==> src/rtl/uart_tx.sv <==
// rtl/uart_tx.sv - UART transmitter: start bit, LSB-first data, optional parity, stop bit(s)
// The line is driven straight from serial_q, which is computed from the next state.
module uart_tx #(
  parameter int SYSCLK    = 100_000_000,
  parameter int BAUD_RATE = 115_200,
  parameter int DATA_BITS = 8,
  parameter int PARITY    = 0,
  parameter int STOP_BITS = 1
) (
  input  logic                 sysclk_in,
  input  logic                 nrst_in,
  input  logic                 tx_valid_in,
  input  logic [DATA_BITS-1:0] tx_data_in,
  output logic                 tx_ready_out,
  output logic                 tx_busy_out,
  output logic                 tx_done_out,
  output logic                 tx_serial_out
);

  localparam int CLKS_PER_BIT = SYSCLK / BAUD_RATE;
  localparam int CNT_W = (CLKS_PER_BIT < 2) ? 1 : $clog2(CLKS_PER_BIT);
  localparam int BIT_W = $clog2(DATA_BITS);
  localparam logic [CNT_W-1:0] BAUD_LAST = CNT_W'(CLKS_PER_BIT - 1);
  localparam logic [BIT_W-1:0] DATA_LAST = BIT_W'(DATA_BITS - 1);
  localparam logic [BIT_W-1:0] STOP_LAST = BIT_W'(STOP_BITS - 1);

  generate
    if (CLKS_PER_BIT < 2 || DATA_BITS < 5 || DATA_BITS > 9 ||
        PARITY < 0 || PARITY > 2 || STOP_BITS < 1 || STOP_BITS > 2) begin : g_bad_params
      $error("uart_tx: illegal parameters (CLKS_PER_BIT must be >= 2)");
    end
  endgenerate

  typedef enum logic [2:0] {S_IDLE, S_START, S_DATA, S_PARITY, S_STOP} state_t;

  state_t                 state_q, state_d;
  logic [CNT_W-1:0]       baud_q, baud_d;
  logic [BIT_W-1:0]       bit_q, bit_d;
  logic [DATA_BITS-1:0]   shift_q, shift_d;
  logic                   par_q, par_d;
  logic                   serial_q, serial_d;
  logic                   done_q, done_d;
  logic                   bit_end;

  always_comb begin
    state_d = state_q;
    baud_d  = baud_q;
    bit_d   = bit_q;
    shift_d = shift_q;
    par_d   = par_q;
    done_d  = 1'b0;
    bit_end = (baud_q == BAUD_LAST);

    if (state_q != S_IDLE) begin
      baud_d = bit_end ? '0 : baud_q + CNT_W'(1);
    end

    case (state_q)
      S_IDLE: begin
        if (tx_valid_in) begin
          shift_d = tx_data_in;
          par_d   = (PARITY == 1) ? ~^tx_data_in : ^tx_data_in;
          baud_d  = '0;
          bit_d   = '0;
          state_d = S_START;
        end
      end
      S_START: begin
        if (bit_end) state_d = S_DATA;
      end
      S_DATA: begin
        if (bit_end) begin
          shift_d = shift_q >> 1;
          if (bit_q == DATA_LAST) begin
            bit_d   = '0;
            state_d = (PARITY != 0) ? S_PARITY : S_STOP;
          end else begin
            bit_d = bit_q + BIT_W'(1);
          end
        end
      end
      S_PARITY: begin
        if (bit_end) state_d = S_STOP;
      end
      S_STOP: begin
        if (bit_end) begin
          if (bit_q == STOP_LAST) begin
            bit_d   = '0;
            done_d  = 1'b1;
            state_d = S_IDLE;
          end else begin
            bit_d = bit_q + BIT_W'(1);
          end
        end
      end
      default: state_d = S_IDLE;
    endcase

    // Line level for the coming cycle follows the state being entered.
    case (state_d)
      S_START:  serial_d = 1'b0;
      S_DATA:   serial_d = shift_d[0];
      S_PARITY: serial_d = par_q;
      default:  serial_d = 1'b1;
    endcase
  end

  always_ff @(posedge sysclk_in or negedge nrst_in) begin
    if (!nrst_in) begin
      state_q  <= S_IDLE;
      baud_q   <= '0;
      bit_q    <= '0;
      shift_q  <= '0;
      par_q    <= 1'b0;
      serial_q <= 1'b1;
      done_q   <= 1'b0;
    end else begin
      state_q  <= state_d;
      baud_q   <= baud_d;
      bit_q    <= bit_d;
      shift_q  <= shift_d;
      par_q    <= par_d;
      serial_q <= serial_d;
      done_q   <= done_d;
    end
  end

  assign tx_ready_out  = (state_q == S_IDLE);
  assign tx_busy_out   = (state_q != S_IDLE);
  assign tx_done_out   = done_q;
  assign tx_serial_out = serial_q;

endmodule

==> config.mk <==
export PLATFORM = ihp-sg13g2
export DESIGN_NAME = uart_tx
export DESIGN_NICKNAME = d
export VERILOG_FILES = /design/src/rtl/uart_tx.sv
export SDC_FILE = /design/constraint.sdc
export NUM_CORES = 1
export LEC_CHECK = 0
export BUFFER_PORTS_ARGS = -buffer_cell sg13g2_buf_2
export CORE_UTILIZATION = 55
export CTS_CLUSTER_SIZE = 8
export DETAILED_ROUTE_END_ITERATION = 8
export PLACE_DENSITY = 0.79
export SETUP_SLACK_MARGIN = 0.15
export SYNTH_ARGS = -nofsm -noshare
export SYNTH_HDL_FRONTEND = slang
export SYNTH_SLANG_ARGS = --single-unit
==> constraint.sdc <==
create_clock -name sysclk_in -period 1.4 [get_ports sysclk_in]
set_input_delay 0.14 -clock sysclk_in [delete_from_list [all_inputs] [get_ports sysclk_in]]
set_output_delay 0.14 -clock sysclk_in [all_outputs]
set_load 0.1 [all_outputs]
==> key figures, run 1 <==
Die
  – Die area: approximately 11,000 um2
  – Row count: 17
  – Die Width: 104.0 um
  – Die height: around 100 um
  – Ports: 15
  – Tap cell count: 0
  – Core box area: 4411 um2
  – Starting density of the core: about three fifths

Critical path
  – Worst Setup End Kind: primary output
  – R2R cell count: 6
  – CP Max Fanout: 7
  – Crit path depth: 5
  – R2R Path Start: baud_q[0]$_DFF_PN0_
  – Crit-path slowest cell: dfrbpq_2
  – CP Capture Point: tx_busy_out
  – Worst Path Buf+Inv: 3
  – CP Class: reg -> out
  – Reg-to-reg slack, setup: 0.25 ns
  – CP Launch Point: state_q[1]$_DFF_PN0_
  – Worst EP required: 1.26 ns
  – Critical Path Start Type: register
  – CP delay by family, top: buffers and inverters
  – Worst-path cell chain: nor2_1 > nand2b_1 > buf_1 > buf_2 > buf_8
  – Reg-to-reg endpoint: tx_serial_out$_DFF_PN1_
  – CP arrival: 1.01 ns
  – Highest cell delay on the worst timing path: 0.22 ns

Placement
  – HPWL Detailed: approximately 3.3 mm
  – Final GP Congestion: 0.4898
  – PortBufs: 14
  – DP Cell Count: roughly 190

Route
  – Initial DRC count: 65
  – Vias: 1,234
  – Drt via density: 6.394
  – WL/cell: approximately 23 um
  – Antenna viol nets, final: 0
  – Routed wire length: ~4.4 mm
  – DRC: 0
  – Initial DRT Pass Iterations: 4

Synthesis
  – Post-Syn Area per Cell: 15.89 um2
  – Post-Syn Nets: 176
  – Yosys warnings: 1
  – Synth unique cells: 26
  – Most used flip-flop cell after synthesis: dfrbpq_1
  – Top cell type's share of synthesized area: 50.46%
  – Cell count after synthesis: about 170
  – Dominant cells by area after synthesis: dfrbpq_1, o21ai_1, nand2_1
  – Register bit total from synthesis: 27
  – Register area share after synthesis: 50.46%
  – Cell Area, Synth: 2622 um2
  – Area leader, netlist: dfrbpq_1

Hold path
  – Hold WC Path Type: in -> reg
  – WHS Path Cells: 3

Clock tree
  – Worst-path clk slew: ~0.08 ns
  – Maximum clock path buffer count: 2
  – Post-CTS Hold Buffers: 0
  – Clk sinks: 27
  – Clk Latency, worst-skew pair: roughly 0.20 ns
  – CTS tree: done
  – CTS Buf Count: 5
  – Clock root cell: buf_2
  – H-tree depth: 2

Finish
  – Final nets: approximately 210
  – Non-Filler Instances: 193
  – Fillers: 229
  – Share of cells above drive strength 1: 18.65%
  – P&R area growth vs syn: 8.997%
  – Antenna cells: 0

Global route
  – GRT overflow: 0
  – Global-route wire length before repair: around 7.3 mm
  – Pin count of the biggest net entering global routing: 9
  – Metal3 Track Usage GR: 8.920%
  – Metal2 Use GR: 15.87%
  – GR Util All Layers: 5.973%
  – Vias in the first global route: roughly 1,200
  – Busiest grt layer: Metal2
  – Metal4 GRT Util: 0%
  – Antenna violations before repair: 0

Timing
  – Setup_tns: 0 ns
  – Max Slew Vio Count: 0
  – Worst Tran Pin Value: around 0.25 ns
  – Final Hold Vio Count: 0
  – Clock Skew: slightly below 0.01 ns
  – Final min period: roughly 1.2 ns
  – Slew headroom: 89.90%
  – Final setup viols: 0
  – RSZ-0062 raised after global routing: yes
  – Max-fanout violation count: 0
  – Peak Freq: roughly 870 MHz
  – Crit share post-route: 82.32%

Pwr
  – Worst vdd ir: 8755 uV
  – Leakage: roughly 110 nW
  – Pwr dens: between 400 and 500 nW/um2

Run
  – Max-Cap Viols: 0

Run status
  – Status: completed
[worst min-delay path by stage]
stage	start	to	slack (ns)
after floorplan	nrst_in	baud_q[0]$_DFF_PN0_	0.24
after detailed placement	par_q$_DFFE_PN0P_	tx_serial_out$_DFF_PN1_	0.26
after global placement	par_q$_DFFE_PN0P_	tx_serial_out$_DFF_PN1_	0.26
final	tx_data_in[7]	shift_q[7]$_DFFE_PN0P_	0.13
after global routing	tx_data_in[7]	shift_q[7]$_DFFE_PN0P_	0.10
after CTS	tx_data_in[7]	shift_q[7]$_DFFE_PN0P_	0.13
[layer usage]
metal,wire length [um],vias up
Metal2,2419,561
Metal1,-,643
Metal3,1825,30
Metal4,147,0
Metal5,0,-
[cells by family after synthesis]
group,synth area share [%]
AOI/OAI and AO/OA,15.70
and+or+nand+nor,24.92
buffers and inverters,3.945
xor gates and xnor gates,4.983
DFF,50.46
[worst register-to-register path, stage delays in order, from the launching register on]
cell and delay, ns:
dfrbpq_2 0.23, and4_1 0.17, and4_2 0.20, and2_2 0.13, nand3b_1 0.09, nand4_1 0.10, a22oi_1 0.10
[state kept, by name, indices dropped and copies added (netlist names)]
name and count:
baud_q 10, shift_q 8, bit_q 3, state_q 3, par_q 1, tx_done_out 1
tx_serial_out 1
[cell usage after synthesis (all sizes together) (5+ instances only)]
cell	instances
nor2	14
buf	5
o21ai	25
inv	5
a22oi	8
nand2	26
xnor2	8
a21oi	8
dfrbpq	27
and2	6
nand3	7
nand2b	7
[stage by stage]
| stage | util (%) | power [mW] | hold slack (ns) | instance area (um2) | setup WS, ns |
|---|---|---|---|---|---|
| after floorplan | - | 1.025 | 0.2356 | 2625 | 0.2306 |
| after global placement | 62.44 | 1.050 | 0.2627 | 2754 | 0.2311 |
| after detailed placement | 62.44 | 1.050 | 0.2638 | 2754 | 0.1493 |
| after CTS | 63.76 | 1.264 | 0.1260 | 2812 | 0.1385 |
| after global routing | 64.79 | 1.300 | 0.1010 | 2858 | 0.1261 |
| final | 64.79 | 1.260 | 0.1327 | 2858 | 0.2475 |
[cell usage in the layout (no fill, tap or decap)]
cell type,Yosys,layout
a21o_1,2,2
a21oi_1,8,8
a22oi_1,8,8
and2_1,5,4
and2_2,1,2
and3_1,1,1
and4_1,3,1
and4_2,0,2
buf_1,2,10
buf_2,0,21
buf_8,2,1
dfrbpq_1,27,20
dfrbpq_2,0,7
inv_1,5,5
inv_2,0,1
nand2_1,26,26
nand2b_1,7,7
nand3_1,7,7
nand3b_1,1,1
nand4_1,3,3
nor2_1,13,13
nor2_2,1,1
nor2b_1,3,3
nor3_1,3,3
o21ai_1,25,25
or2_1,1,1
or2_2,1,1
xnor2_1,8,8
xor2_1,1,1
[timing repair]
item	in CTS	in global routing
hold endpoints to repair	0	0
setup endpoints to repair	2	15
gates resized for setup	2	13
setup buffers	0	2
cloned	0	0
pin swaps	0	2
[power by group]
group          internal (mW)  switching (mW)  total (mW)
combinational         0.0203          0.0266      0.0470
clock                 0.0740           0.147       0.221
sequential             0.992               0       0.992
total                   1.09           0.174        1.26
[area by class of cell]
| cell class | instances | area (um2) | area share [%] |
|---|---|---|---|
| inverter | 5 | 29.03 | 1.016 |
| clock inverter | 1 | 5.443 | 0.1905 |
| multi-input combinational | 128 | 1201 | 42.03 |
| clock buffer | 5 | 45.36 | 1.587 |
| timing repair buffer | 27 | 241.3 | 8.444 |
| sequential | 27 | 1335 | 46.73 |
Power figures use the tool's default switching activity.
==> inputs of run 2 (changes only) <==
--- a/config.mk
+++ b/config.mk
@@ -5,11 +5,12 @@
 export SDC_FILE = /design/constraint.sdc
 export NUM_CORES = 1
 export LEC_CHECK = 0
+export ABC_AREA = 1
 export BUFFER_PORTS_ARGS = -buffer_cell sg13g2_buf_2
-export CORE_UTILIZATION = 55
+export CORE_UTILIZATION = 52
 export CTS_CLUSTER_SIZE = 8
 export DETAILED_ROUTE_END_ITERATION = 8
-export PLACE_DENSITY = 0.79
+export PLACE_DENSITY = 0.78
 export SETUP_SLACK_MARGIN = 0.15
 export SYNTH_ARGS = -nofsm -noshare
 export SYNTH_HDL_FRONTEND = slang
==> constraint.sdc (replaced) <==
create_clock -name sysclk_in -period 1 [get_ports sysclk_in]
set_input_delay 0.1 -clock sysclk_in [delete_from_list [all_inputs] [get_ports sysclk_in]]
set_output_delay 0.1 -clock sysclk_in [all_outputs]
set_load 0.1 [all_outputs]
==> key figures, run 2 <==
Run status
  – Status: finished, violations left
  – Failing checks: setup timing

Timing
  – Crit share post-route: 104.9%
  – Worst Tran Pin Value: 0.2765 ns
  – Final worst setup slack: -0.04908 ns
  – Final setup viols: 9
  – RSZ-0062 raised after global routing: yes
  – Max-fanout violation count: 0
  – Peak Freq: 953.2 MHz
  – Final Hold Vio Count: 0
  – Max Slew Vio Count: 0
  – Slew headroom: between 80 and 90%
  – Clock Skew: 0.007912 ns
  – Final min period: 1.049 ns

Finish
  – Largest registers: baud_q: 10 flops, shift_q: 8 flops
  – Final nets: 255
  – Antenna cells: 0
  – Final Instance Area: 3455 um2
  – Reg with most FFs: baud_q
  – Commonest cells after routing, fill and taps aside: buf_1, nand2_1, nand2_2
  – Non-Filler Instances: 244
  – P&R area growth vs syn: 30.14%
  – Most common cell after layout, fill and taps aside: buf_1
  – Share of cells above drive strength 1: 40.98%
  – Max FFs per register: 10

Clock tree
  – CTS tree: done
  – H-tree depth: 2
  – Maximum clock path buffer count: 2
  – Worst-path clk slew: 0.05 ns
  – Clk sinks: 27
  – CTS Buf Count: 5
  – Clk Latency, worst-skew pair: 0.20 ns
  – Post-CTS Hold Buffers: 0
  – Clock root cell: buf_4

Route
  – Routed wire length: just under 5 mm
  – DRC: 0
  – Initial DRC count: 86
  – Vias: between 1,000 and 1,500
  – WL/cell: 19.75 um
  – Antenna viol nets, final: 0
  – Metal3 Wirelength: 1.988 mm
  – Drt via density: 5.545
  – Initial DRT Pass Iterations: 4
  – Metal2 WL: 2.596 mm
  – Metal4 Routed Length: ~230 um

Synthesis
  – Register area share after synthesis: 49.83%
  – Count leader, synth: nand2_1
  – Synth unique cells: 23
  – Yosys warnings: 1
  – Most used flip-flop cell after synthesis: dfrbpq_1
  – Cell Area, Synth: between 2000 and 3000 um2
  – Area leader, netlist: dfrbpq_1
  – Dominant cells by area after synthesis: dfrbpq_1, nand2_1, nor2_1
  – Post-Syn Nets: 196
  – Register bit total from synthesis: 27
  – Post-Syn Area per Cell: 14.35 um2
  – Top post-synthesis cells by count: nand2_1, dfrbpq_1, inv_1
  – Cell count after synthesis: between 150 and 200
  – Top cell type's share of synthesized area: about half

Run
  – Max-Cap Viols: 0

Pwr
  – Leakage: 113.5 nW
  – Pwr dens: 863.2 nW/um2
  – Worst vdd ir: 8150 uV

Global route
  – GRT overflow: 0
  – GR Util All Layers: 6.330%
  – Global-route wire length before repair: between 7 and 8 mm
  – Pin count of the biggest net entering global routing: 9
  – Antenna violations before repair: 0
  – Metal2 Use GR: between 10% and 20%
  – Busiest grt layer: Metal2
  – Metal3 Track Usage GR: 9.389%
  – Vias in the first global route: 1,346
  – Metal4 GRT Util: 0.2171%

Die
  – Core box area: between 4000 and 5000 um2
  – Starting density of the core: 54.92%
  – Row count: 18
  – Die height: 106.4 um
  – Ports: 15
  – Die Width: 106.4 um
  – Tap cell count: 0
  – Die area: about 11,000 um2

Critical path
  – Worst EP required: 1.06 ns
  – CP arrival: 1.11 ns
  – Critical Path Start Type: register
  – CP Class: reg -> reg
  – CP Max Fanout: 4
  – Worst Setup End Kind: register

Placement
  – Placement Cell Area: 2908 um2
  – HPWL Detailed: 3.460 mm
  – Final GP Congestion: 0.5472
  – PortBufs: 14
  – DP Cell Count: 210

Hold path
  – Hold WC Path Type: in -> reg
## run 2: changes by cell type after synthesis, moves of 5 or more
cell | before | now
a22oi_1 | 8 | 0
and2_1 | 5 | 0
inv_1 | 5 | 21
nand2_1 | 26 | 43
nand2_2 | 0 | 6
nand3_1 | 7 | 15
nor2_1 | 13 | 20
o21ai_1 | 25 | 11
## run 2: kinds of logic after synthesis
logic type | share of synthesized area [%]
buf+inv | 6.699
xor+xnor | 4.375
flops | 49.83
compound gates | 6.972
simple gates | 32.13
## run 2: worst max-delay path, stage by stage, from the launching register on
cell and delay, ns:
dfrbpq_2 0.23, nor2_2 0.06, nand2_2 0.07, buf_4 0.10, buf_8 0.08, inv_8 0.03
nor2_2 0.06, nor2b_2 0.15, nand2_1 0.07, o21ai_1 0.05
## run 2: area by class of cell
class,instances,area [um2]
sequential,27,1344
clock inverter,1,5.443
timing repair buffer,53,533.4
multi-input combinational,130,1286
fill,217,1379
inverter,27,205.0
clock buffer,6,79.83
## run 2: path summary, 6_finish.rpt
check	cells past startpoint	endpoint	slack (ns)	startpoint
worst max-delay path	9	baud_q[7]$_DFF_PN0_	-0.05	state_q[2]$_DFF_PN0_
worst min-delay path	3	shift_q[7]$_DFFE_PN0P_	0.1	tx_data_in[7]
worst max register to register	9	baud_q[7]$_DFF_PN0_	-0.05	state_q[2]$_DFF_PN0_
worst min register to register	1	baud_q[4]$_DFF_PN0_	0.31	baud_q[4]$_DFF_PN0_
max in group asynchronous	2	baud_q[8]$_DFF_PN0_	0.58	nrst_in
min in group asynchronous	1	par_q$_DFFE_PN0P_	0.11	nrst_in
## run 2: layer usage
| metal | up-vias | part of all wire, % |
|---|---|---|
| Metal5 | - | 0 |
| Metal1 | 719 | - |
| Metal3 | 45 | 41 |
| Metal2 | 589 | 54 |
| Metal4 | 0 | 4.9 |
## run 2: where the power goes
group	internal (mW)	total, mW	switching (mW)
clock	0.199	0.427	0.228
sequential	1.80	1.93	0.125
combinational	0.287	0.625	0.338
## run 2: what timing repair did
action | CTS | global route
pin swaps | 20 | 15
setup buffers | 18 | 9
resized for setup | 42 | 18
setup endpoints to repair | 27 | 29
gates cloned | 0 | 0
## run 2: stage by stage
step           hold WS (ns)   TNS, ns  worst slack, ns  util [%]  power, mW
6_report            0.09681   -0.2746         -0.04908     71.47      2.982
5_1_grt             0.08358    -1.605          -0.1280     71.47      3.114
4_1_cts             0.08377  -0.02641         -0.01327     68.81      2.912
3_5_place_dp         0.2983   -0.4017         -0.07050     60.17      2.380
3_3_place_gp         0.2796  -0.09453         -0.02762     60.17      2.350
2_1_floorplan        0.1970    -3.008          -0.1848         -      2.223
==> inputs of run 3 (changes only) <==
--- a/config.mk
+++ b/config.mk
@@ -6,7 +6,7 @@
 export NUM_CORES = 1
 export LEC_CHECK = 0
 export ABC_AREA = 1
-export BUFFER_PORTS_ARGS = -buffer_cell sg13g2_buf_2
+export BUFFER_PORTS_ARGS = -buffer_cell sg13g2_buf_1
 export CORE_UTILIZATION = 52
 export CTS_CLUSTER_SIZE = 8
 export DETAILED_ROUTE_END_ITERATION = 8
==> key figures, run 3 (synthesized netlist as in run 2, its figures left out) <==
Run status
  – Status: finished, violations left
  – Failing checks: setup timing

Finish
  – Max FFs per register: 10
  – Register area: 1341 um2
  – Fillers: around 210
  – Share of cells above drive strength 1: 36.50%
  – Reg with most FFs: baud_q
  – Largest registers: baud_q: 10 flops, shift_q: 8 flops
  – Antenna cells: 0
  – Final nets: 273
  – Commonest cells after routing, fill and taps aside: buf_1, nand2_1, nand2_2
  – Multi-input gate area: 1292 um2
  – Most common cell after layout, fill and taps aside: buf_1
  – Non-Filler Instances: 263
  – P&R area growth vs syn: 37.46%

Run
  – Max-Cap Viols: 0

Placement
  – PortBufs: 14
  – Final GP Congestion: 0.5473
  – Worst Setup Slack post-DPL: -0.06219 ns
  – DP Cell Count: 213
  – HPWL Detailed: 3.400 mm

Critical path
  – CP Class: reg -> reg
  – CP Max Fanout: 4
  – Worst Setup End Kind: register
  – Critical Path Start Type: register
  – Worst EP required: 1.09 ns
  – Reg-to-reg slack, setup: -0.06 ns
  – CP arrival: 1.15 ns

Clock tree
  – CTS tree: done
  – Clk Latency, worst-skew pair: 0.20 ns
  – H-tree depth: 2
  – CTS Buf Count: 5
  – Clk sinks: 27
  – Clock root cell: buf_4
  – Maximum clock path buffer count: 2
  – Worst-path clk slew: 0.05 ns

Timing
  – Slew headroom: 91.47%
  – Worst Tran Pin Value: around 0.21 ns
  – Crit share post-route: 105.6%
  – Max Slew Vio Count: 0
  – Hold Slack: between 0.09 and 0.1 ns
  – Final Hold Vio Count: 0
  – Setup_tns: -0.3614 ns
  – Final min period: 1.056 ns
  – RSZ-0062 raised after global routing: yes
  – Clock Skew: 0.006954 ns
  – Final setup viols: 12
  – Peak Freq: 946.8 MHz
  – Max-fanout violation count: 0
  – Final worst setup slack: -0.05623 ns

Global route
  – Global-route wire length before repair: 8.092 mm
  – GRT overflow: 0
  – Vias in the first global route: 1,343
  – Antenna violations before repair: 0
  – GR Util All Layers: 6.575%
  – Pin count of the biggest net entering global routing: 9

Route
  – Initial DRC count: 96
  – Metal2 WL: 3.061 mm
  – Vias: between 1,000 and 1,500
  – WL/cell: 21.13 um
  – Antenna viol nets, final: 0
  – DRC: 0
  – Metal3 Wirelength: 2.131 mm
  – Metal4 Routed Length: 364 um
  – Initial DRT Pass Iterations: 4
  – Routed wire length: around 5.6 mm
  – Drt via density: 5.692

Die
  – Tap cell count: 0
  – Die height: ~110 um
  – Ports: 15
  – Die area: around 11,000 um2
  – Starting density of the core: 54.92%
  – Core box area: roughly 4800 um2
  – Die Width: 106.4 um
  – Row count: 18

Pwr
  – Pwr Total: 3.038 mW
  – Pwr dens: 832.7 nW/um2
  – Leakage: 102.4 nW
  – Worst vdd ir: 7713 uV

Hold path
  – Hold WC Path Type: in -> reg
run 3: cell types whose count changed in the layout (fill, tap and decap cells not counted), moves of 2 or more:
cell,delta
a21oi_1,-2
inv_2,-2
dfrbpq_2,-2
nand2_1,+3
inv_1,+2
a21oi_2,+2
buf_2,-2
nand2_2,-3
buf_1,+18
dfrbpq_1,+2
run 3: worst max-delay path, cell delays in order (launching register included):
cell and delay (ns):
dfrbpq_2 0.20, buf_2 0.09, inv_4 0.03, nand2_2 0.05, nor2_2 0.10, nand3_1 0.15, nand2_2 0.08, nor2b_1 0.05
nor2_2 0.08, buf_1 0.08, inv_1 0.03
run 3: where the power goes:
part / total, mW / internal (mW) / switching [mW]
logic: 0.681 / 0.302 / 0.378
clock network: 0.437 / 0.210 / 0.226
registers: 1.92 / 1.80 / 0.119
total: 3.04 / 2.31 / 0.723
run 3: metrics by stage:
stage	utilization [%]	cell area, um2
global placement	60.59	2928
floorplan	-	2685
global route	75.49	3649
CTS	68.66	3319
finish	75.49	3649
detailed placement	60.59	2928
run 3: worst paths after layout:
kind	from	endpoint	depth (start not counted)
setup / recovery	state_q[2]$_DFF_PN0_	shift_q[0]$_DFF_PN0_	10
hold / removal	tx_data_in[7]	shift_q[7]$_DFFE_PN0P_	3
setup reg to reg	state_q[2]$_DFF_PN0_	shift_q[0]$_DFF_PN0_	10
hold reg to reg	baud_q[4]$_DFF_PN0_	baud_q[4]$_DFF_PN0_	1
max in group asynchronous	nrst_in	baud_q[6]$_DFF_PN0_	3
min in group asynchronous	nrst_in	shift_q[6]$_DFFE_PN0P_	1
run 3: cell type report:
class                           count  share of cell area, %
Clock buffer                        7                  2.387
Clock inverter                      1                 0.1492
Multi-Input combinational cell    130                  35.41
Sequential cell                    27                  36.75
Inverter                           27                  5.520
Timing Repair Buffer               71                  19.79
run 3: repair_timing:
action	in CTS	in global routing
setup buffers	23	19
setup endpoints to repair	27	29
hold buffers	0	0
pin swaps	14	20
gates resized for setup	26	39
run 3: layer usage:
layer   vias to the layer above  GRT usage [%]  part of all wire, %
Metal1                      762              -                    -
Metal2                      672          17.85                   55
Metal3                       63          9.488                   38
Metal4                        0              0                  6.6
Metal5                        -              0                    0
